--- src/rtl/pipe_hazard_ctrl.sv ---
// Hazard/sequencing controller for the 5-stage MIPS pipeline: forwarding, stall/flush, mem wait FSM.
// Ports: clk, reset (async, active-high), stage register ids, write/load flags, BranchD, PCSrcD,
//   dmem_req/dmem_ready in; Stall*, Flush*, Forward*, mem_err, stall_count out.
// Optional: define HAZARD_STALL_CNT_EN to enable the 32-bit stall_count counter (else tied to 0).
module pipe_hazard_ctrl #(
   parameter int MAX_WAIT = 15,
   parameter int CNT_W    = $clog2(MAX_WAIT + 1)
) (
   input  logic        clk,
   input  logic        reset,
   input  logic [4:0]  RsD,
   input  logic [4:0]  RtD,
   input  logic [4:0]  RsE,
   input  logic [4:0]  RtE,
   input  logic [4:0]  WriteRegE,
   input  logic [4:0]  WriteRegM,
   input  logic [4:0]  WriteRegW,
   input  logic        RegWriteE,
   input  logic        RegWriteM,
   input  logic        RegWriteW,
   input  logic        MemtoRegE,
   input  logic        MemtoRegM,
   input  logic        BranchD,
   input  logic        PCSrcD,
   input  logic        dmem_req,
   input  logic        dmem_ready,
   output logic        StallF,
   output logic        StallD,
   output logic        StallE,
   output logic        StallM,
   output logic        FlushD,
   output logic        FlushE,
   output logic        FlushW,
   output logic        ForwardAD,
   output logic        ForwardBD,
   output logic [1:0]  ForwardAE,
   output logic [1:0]  ForwardBE,
   output logic        mem_err,
   output logic [31:0] stall_count
);

   typedef enum logic [1:0] {RUN, WAIT, ERR} state_t;

   state_t           state, state_nx;
   logic [CNT_W-1:0] wait_cnt, cnt_nx;
   logic             lwstall, branchstall, memstall, stall_fd;

   // $0 is hardwired to zero, so it never creates a dependency.
   function automatic logic hit(input logic [4:0] src, input logic [4:0] dst);
      return (src != 5'd0) && (src == dst);
   endfunction

   function automatic logic [1:0] fwd_e(input logic [4:0] src);
      if (RegWriteM && hit(src, WriteRegM))      return 2'b10;
      else if (RegWriteW && hit(src, WriteRegW)) return 2'b01;
      else                                       return 2'b00;
   endfunction

   assign lwstall = MemtoRegE && (hit(RsD, RtE) || hit(RtD, RtE));

   assign branchstall = BranchD &&
      ((RegWriteE && (hit(RsD, WriteRegE) || hit(RtD, WriteRegE))) ||
       (MemtoRegM && (hit(RsD, WriteRegM) || hit(RtD, WriteRegM))));

   // State register
   always_ff @(posedge clk or posedge reset) begin
      if (reset) begin
         state    <= RUN;
         wait_cnt <= '0;
      end else begin
         state    <= state_nx;
         wait_cnt <= cnt_nx;
      end
   end

   // Next-state logic; a request dropped mid-wait is ignored until ready.
   always_comb begin
      state_nx = state;
      cnt_nx   = wait_cnt;
      unique case (state)
         RUN: begin
            if (dmem_req && !dmem_ready) begin
               state_nx = WAIT;
               cnt_nx   = CNT_W'(1);
            end
         end
         WAIT: begin
            if (dmem_ready) begin
               state_nx = RUN;
               cnt_nx   = '0;
            end else if (wait_cnt == CNT_W'(MAX_WAIT)) begin
               state_nx = ERR;
            end else begin
               cnt_nx = wait_cnt + CNT_W'(1);
            end
         end
         ERR:     state_nx = ERR;
         default: state_nx = RUN;
      endcase
   end

   // Outputs; everything is forced to its reset value while reset is held.
   always_comb begin
      memstall  = 1'b0;
      stall_fd  = 1'b0;
      mem_err   = 1'b0;
      StallF    = 1'b0;
      StallD    = 1'b0;
      StallE    = 1'b0;
      StallM    = 1'b0;
      FlushD    = 1'b0;
      FlushE    = 1'b1;
      FlushW    = 1'b0;
      ForwardAD = 1'b0;
      ForwardBD = 1'b0;
      ForwardAE = 2'b00;
      ForwardBE = 2'b00;
      if (!reset) begin
         unique case (state)
            RUN:     memstall = dmem_req & ~dmem_ready;
            WAIT:    memstall = ~dmem_ready;
            ERR:     memstall = 1'b1;
            default: memstall = 1'b0;
         endcase
         mem_err   = (state == ERR);
         stall_fd  = lwstall | branchstall | memstall;
         StallF    = stall_fd;
         StallD    = stall_fd;
         StallE    = memstall;
         StallM    = memstall;
         // A frozen D/E register must keep its contents.
         FlushE    = (lwstall | branchstall) & ~memstall;
         // Bubble into W so a held M instruction writes back once.
         FlushW    = memstall;
         FlushD    = PCSrcD & ~stall_fd;
         ForwardAD = RegWriteM && hit(RsD, WriteRegM);
         ForwardBD = RegWriteM && hit(RtD, WriteRegM);
         ForwardAE = fwd_e(RsE);
         ForwardBE = fwd_e(RtE);
      end
   end

`ifdef HAZARD_STALL_CNT_EN
   logic [31:0] cnt_q;

   always_ff @(posedge clk or posedge reset) begin
      if (reset)       cnt_q <= '0;
      else if (StallF) cnt_q <= cnt_q + 32'd1;
   end

   assign stall_count = cnt_q;
`else
   assign stall_count = '0;
`endif

endmodule

--- config.mk ---
export PLATFORM = ihp-sg13g2
export DESIGN_NAME = pipe_hazard_ctrl
export DESIGN_NICKNAME = d
export VERILOG_FILES = /design/src/rtl/pipe_hazard_ctrl.sv
export SDC_FILE = /design/constraint.sdc
export NUM_CORES = 1
export LEC_CHECK = 0
export BUFFER_PORTS_ARGS = -buffer_cell sg13g2_buf_2
export CORE_ASPECT_RATIO = 1.1
export CORE_MARGIN = 22
export CORE_UTILIZATION = 46
export CTS_BUF_LIST = sg13g2_buf_4
export CTS_CLUSTER_DIAMETER = 150
export CTS_CLUSTER_SIZE = 8
export DETAILED_ROUTE_END_ITERATION = 10
export PLACE_DENSITY = 0.89
export REMOVE_ABC_BUFFERS = 1
export SLEW_MARGIN = 25
export SYNTH_ARGS = -nofsm -noshare
export SYNTH_HDL_FRONTEND = slang
export SYNTH_SLANG_ARGS = --single-unit
--- constraint.sdc ---
create_clock -name clk -period 1.2 [get_ports clk]
set_input_delay 0.18 -clock clk [delete_from_list [all_inputs] [get_ports clk]]
set_output_delay 0.18 -clock clk [all_outputs]
set_load 0.01 [all_outputs]
======== Word-level counts from Yosys, hierarchy flattened ========
Index checks and enable logic that the tools add are counted.
cells by class
  add/subtract/negate cells ............... 1
  eq/ne operators ......................... 16
  muxes and demuxes ....................... 23
  bitwise operators ....................... 8
  reductions and logical operators ........ 34
operator list
  kind                                                              count
  5-bit == test                                                     10
  1-bit logical AND                                                 21
  5-bit nonzero test                                                4
  2-bit 2-to-1 mux                                                  7
  4-bit 2-to-1 mux                                                  3
  1-bit 2-to-1 mux                                                  10
  4-bit one-hot mux with 2 select lines                             1
  3-bit != test (second input constant)                             2
  2-bit one-hot mux with 3 select lines                             1
  4-bit by 1-bit adder with 4-bit output (second input constant)    1
  4-bit == test (second input constant)                             1
  1-bit logical OR                                                  4
  1-bit bitwise AND                                                 3
  1-bit NOT                                                         3
  1-bit one-hot mux with 3 select lines                             1
  3-bit AND reduction                                               1
  2-bit by 1-bit == test with 1-bit output (second input constant)  1
  2-bit == test (second input constant)                             1
  2-bit zero test                                                   1
  2-bit != test (second input constant)                             1
  1-bit OR                                                          2
  2-bit AND reduction                                               1
  2-bit nonzero test                                                1
  1-bit zero test                                                   1
word-level totals
  register bits after elaboration ......... 6
  output and inout port bits .............. 46
  word-level logic and storage cells ...... 84

======== Logic depth before layout (Yosys ltp) ========
  depth after elaboration ................. 11
  depth in mapped cells ................... 7
  gate-level depth less buffers ........... 6

======== Least setup slack after synthesis ========
OpenSTA, ideal clock, no wires.
  path kind ............................... input-to-output
  start point ............................. in WriteRegM[3]
  end point ............................... out StallF
  arrival time ............................ 960 ps
  data required time ...................... 1,020 ps
  path slack .............................. 60 ps
  stages on the path ...................... 7
  path through ............................ xnor2_1 > nand3_1 > or4_2 > a21o_1 > nand4_1 > and2_1 > buf_1
on the way
  word-level cells in the longest chain between the ends .. 9
  elaborated cells on any way between the ends .. 11
ends and longest elaborated chain
  item                        line  source
  from (decl)                 16    input logic [4:0] WriteRegM,
  5-bit == test               50    return (src != 5'd0) && (src == dst);
  1-bit logical AND           50
  1-bit logical OR (*)        63    (MemtoRegM && (hit(RsD, WriteRegM) || hit(RtD, WriteRegM))));
  1-bit logical AND (*)       63
  1-bit logical OR (*)        62    ((RegWriteE && (hit(RsD, WriteRegE) || hit(RtD, WriteRegE))) ||
  1-bit logical AND (*)       61    assign branchstall = BranchD &&
  1-bit OR (*) (2 in series)  126   stall_fd = lwstall | branchstall | memstall;
  1-bit 2-to-1 mux (*)        --
  to (decl)                   27    output logic StallF,
Mark *: on every way between the ends. The rest lies on a longest branch, timed or not.

======== Worst setup path after layout ========
  start point ............................. in RsD[2]
  end point ............................... out FlushD
on the way
  word-level cells in the longest chain between the ends .. 11
  elaborated cells on any way between the ends .. 20
ends and longest elaborated chain
  item                                                 line    source
  from (decl)                                          11      input logic [4:0] RsD,
  5-bit == test or 5-bit nonzero test (tied branches)  50
  1-bit logical AND                                    50
  1-bit logical OR, on equally long branches           62, 63
  1-bit logical AND, on equally long branches          62, 63
  1-bit logical OR                                     62
  1-bit logical AND                                    61
  1-bit OR (*) (2 in series)                           126
  1-bit NOT (*)                                        135     FlushD = PCSrcD & ~stall_fd;
  1-bit bitwise AND (*)                                135
  1-bit 2-to-1 mux (*)                                 118     if (!reset) begin
  to (decl)                                            31      output logic FlushD,
Marks and branches as above.

==> flow_summary.ini <==
[run_status]
status = finished, violations left
violations = negative setup slack

[detailed_routing]
avgViaCountPerCell = 5.32
metal2Wirelength_um = 3950
wl_um = 7140
drt-pass1-iter-count = 4
wl_metal4_um = 298
dr_total_vias = 1409
routedWlPerCell_um = 26.9
drt_iter0_drc = 105
wl_metal3_um = 2890
drtAntennaViolNets = 0
drc = 0

[min_path]
hp-class = input port to register

[clock_tree]
cts_max_path_buffers = 2
h-tree-depth = 1
cts_buffers = 3
clock-sinks = 6
cts_root_buffer = buf_4
insertion_delay_ns = 0.16
cts.clk_slew.worst_paths_ns = 0.03
cts_tree = built
cts_hold_buffers = 0

[finish]
multi_input_area_um2 = 1550
regArea_um2 = 294
final.fill_count = 224
nets = 313
drive_gt1_share_pct = 30.9
diodes = 0
syn2layout_area_growth_pct = 53.6

[sta]
period_share_pct = 120
worst_pin_slew_ns = 0.208
fin_crit_ns = 1.44
drv_fanout = 0
slew_viol_final = 0
rsz0062_at_grt = true
slew_headroom_pct = 91.7
setup_tns_ns = -0.912
fin_worst_skew_ns = 0.00275
setup_viol = 4
setup_ws_ns = -0.240
max_freq_ghz = 0.694
hold_viol = 0
whs_ns = 0.260

[yosys]
synth.distinct_cells = 26
synth_top_flop_cell = dfrbpq_1
synth_common_cells = buf_1, xnor2_1, xor2_1, nor4_1
seq_area_frac_synth_pct = 14.1
synth_xor_area_share_pct = 34.2
synth_comb_area_leader = XOR/XNOR gates
ys_ff_latch = 6
syn_area_um2 = 2080
syn_area_per_cell_um2 = 11.9
ys_warn_count = 1
synth_top_area_cell = xnor2_1
synth_most_common_cell = buf_1
synth_mux_area_share_pct = 0.873
synth.area.top_cells = xnor2_1, dfrbpq_1, buf_1
synthCells = 175
synth_compound_area_share_pct = 6.37
yosys.area.top_type_share_pct = 22.3
synth_simple_gate_area_share_pct = 30.0

[worst_setup_path]
worstSetupPathType = input port to output pin
required_ns = 1.02
cp.arrival_ns = 1.26
cp-end-kind = output pin
crit_top_cell = nor4_2
path_cells = buf_16, nor4_2, nor2b_2, nor4_2, o21ai_1, nand4_1, nor3_1, buf_2
critPathLaunchType = input port
crit_fanout = 3
max_stage_delay_ns = 0.21
cpMaxStageDelayCell = nand4_1

[floorplanning]
taps = 0
core_um2 = 4340
die-width_um = 108
dieArea_um2 = 12400
row_count = 18
start_util_pct = 47.9
fp.dieH_um = 115
num_io_pins = 92

[pwr]
peakVddDrop_uv = 1050
p_leak_uw = 0.0938
cellPowerDensity_nw_per_um2 = 276

[global_routing]
grt_overflow = 0
grt_usage_pct = 7.35
grt_max_degree = 9
grt_pass1_vias = 1381
grt_pass1_wl_um = 9780
antenna_found_initial = 0

[place]
gp_congestion = 0.609
io_buffers = 59
dp_hpwl_um = 5630

[job]
cap_viol_max_count = 0
layout make-up:
cell class,instances,share of cell area (%)
clock buffer,3,1.36
sequential,6,9.20
inverter,7,1.19
timing repair buffer,91,32.5
multi-input combinational,126,48.5
tie,32,7.27
state kept, by name, indices dropped and copies added, names as in the netlist:
register,cells
wait_cnt,4
state,2
final timing paths:
| kind | start | end | slack, ns | cells past startpoint |
|---|---|---|---|---|
| setup / recovery | RsD[2] | FlushD | -0.24 | 8 |
| hold / removal | dmem_req | state[0]$_DFFE_PP0P_ | 0.26 | 3 |
| setup reg to reg | wait_cnt[0]$_DFFE_PP0P_ | wait_cnt[1]$_DFFE_PP0P_ | 0.16 | 6 |
| hold reg to reg | wait_cnt[3]$_DFFE_PP0P_ | wait_cnt[3]$_DFFE_PP0P_ | 0.32 | 2 |
| max in group asynchronous | reset | wait_cnt[0]$_DFFE_PP0P_ | 0.62 | 3 |
| min in group asynchronous | reset | state[1]$_DFFE_PP0P_ | 0.40 | 2 |
cells by family after synthesis:
family          Yosys count
mux                       1
flops                     6
other cells               1
buf+inv                  42
simple gates             62
xor+xnor                 49
compound gates           14
metrics by stage:
step	worst slack [ns]	power [µW]	std cells	cell area [µm²]	utilization, %
3_3_place_gp	-0.103	675	257	2820	64.9
2_1_floorplan	0.115	524	171	2050	-
6_report	-0.240	882	265	3190	73.5
4_1_cts	-0.119	840	262	3000	69.0
5_1_grt	-0.320	926	265	3190	73.5
3_5_place_dp	-0.130	685	257	2820	64.9
placed cells by master, fill, tap and decap left out:
master	instances
buf_2	52
mux2_1	1
and2_1	5
nor4_1	5
and4_1	1
dfrbpq_1	6
inv_1	7
nand3_1	8
nor2b_2	4
or4_1	1
o21ai_1	6
tielo	32
nand3b_1	1
nand2b_1	3
buf_1	24
nor2_1	7
xnor2_1	32
a21oi_1	6
nor3_1	1
nand2_1	7
nor4_2	7
or4_2	1
nor2b_1	3
xor2_1	17
buf_16	3
a22oi_1	1
buf_4	6
buf_8	9
nand4_1	8
a21o_1	1
layer usage:
metal	share of wire [%]	GRT usage (%)	up-vias
Metal1	-	-	716
Metal2	55	20.4	638
Metal3	40	10.6	55
Metal4	4.2	0	0
Metal5	0	0	-
report_power, final:
group	internal (µW)	total (µW)	switching, µW
clock network	90.9	137	46.5
logic	201	383	183
registers	328	361	33.9
worst max-delay path: cells and delay by family:
family	cells	cell delay [ns]
buffers and inverters	2	0.18
AND/OR/NAND/NOR	5	0.75
AO/OA/AOI/OAI	1	0.14
repair_timing:
action	CTS	global route
cloned	0	0
pin swaps	2	7
setup endpoints to repair	6	9
setup buffers	2	3
hold endpoints to repair	0	0
resized for setup	8	20
(Power assumes the default switching activity.)
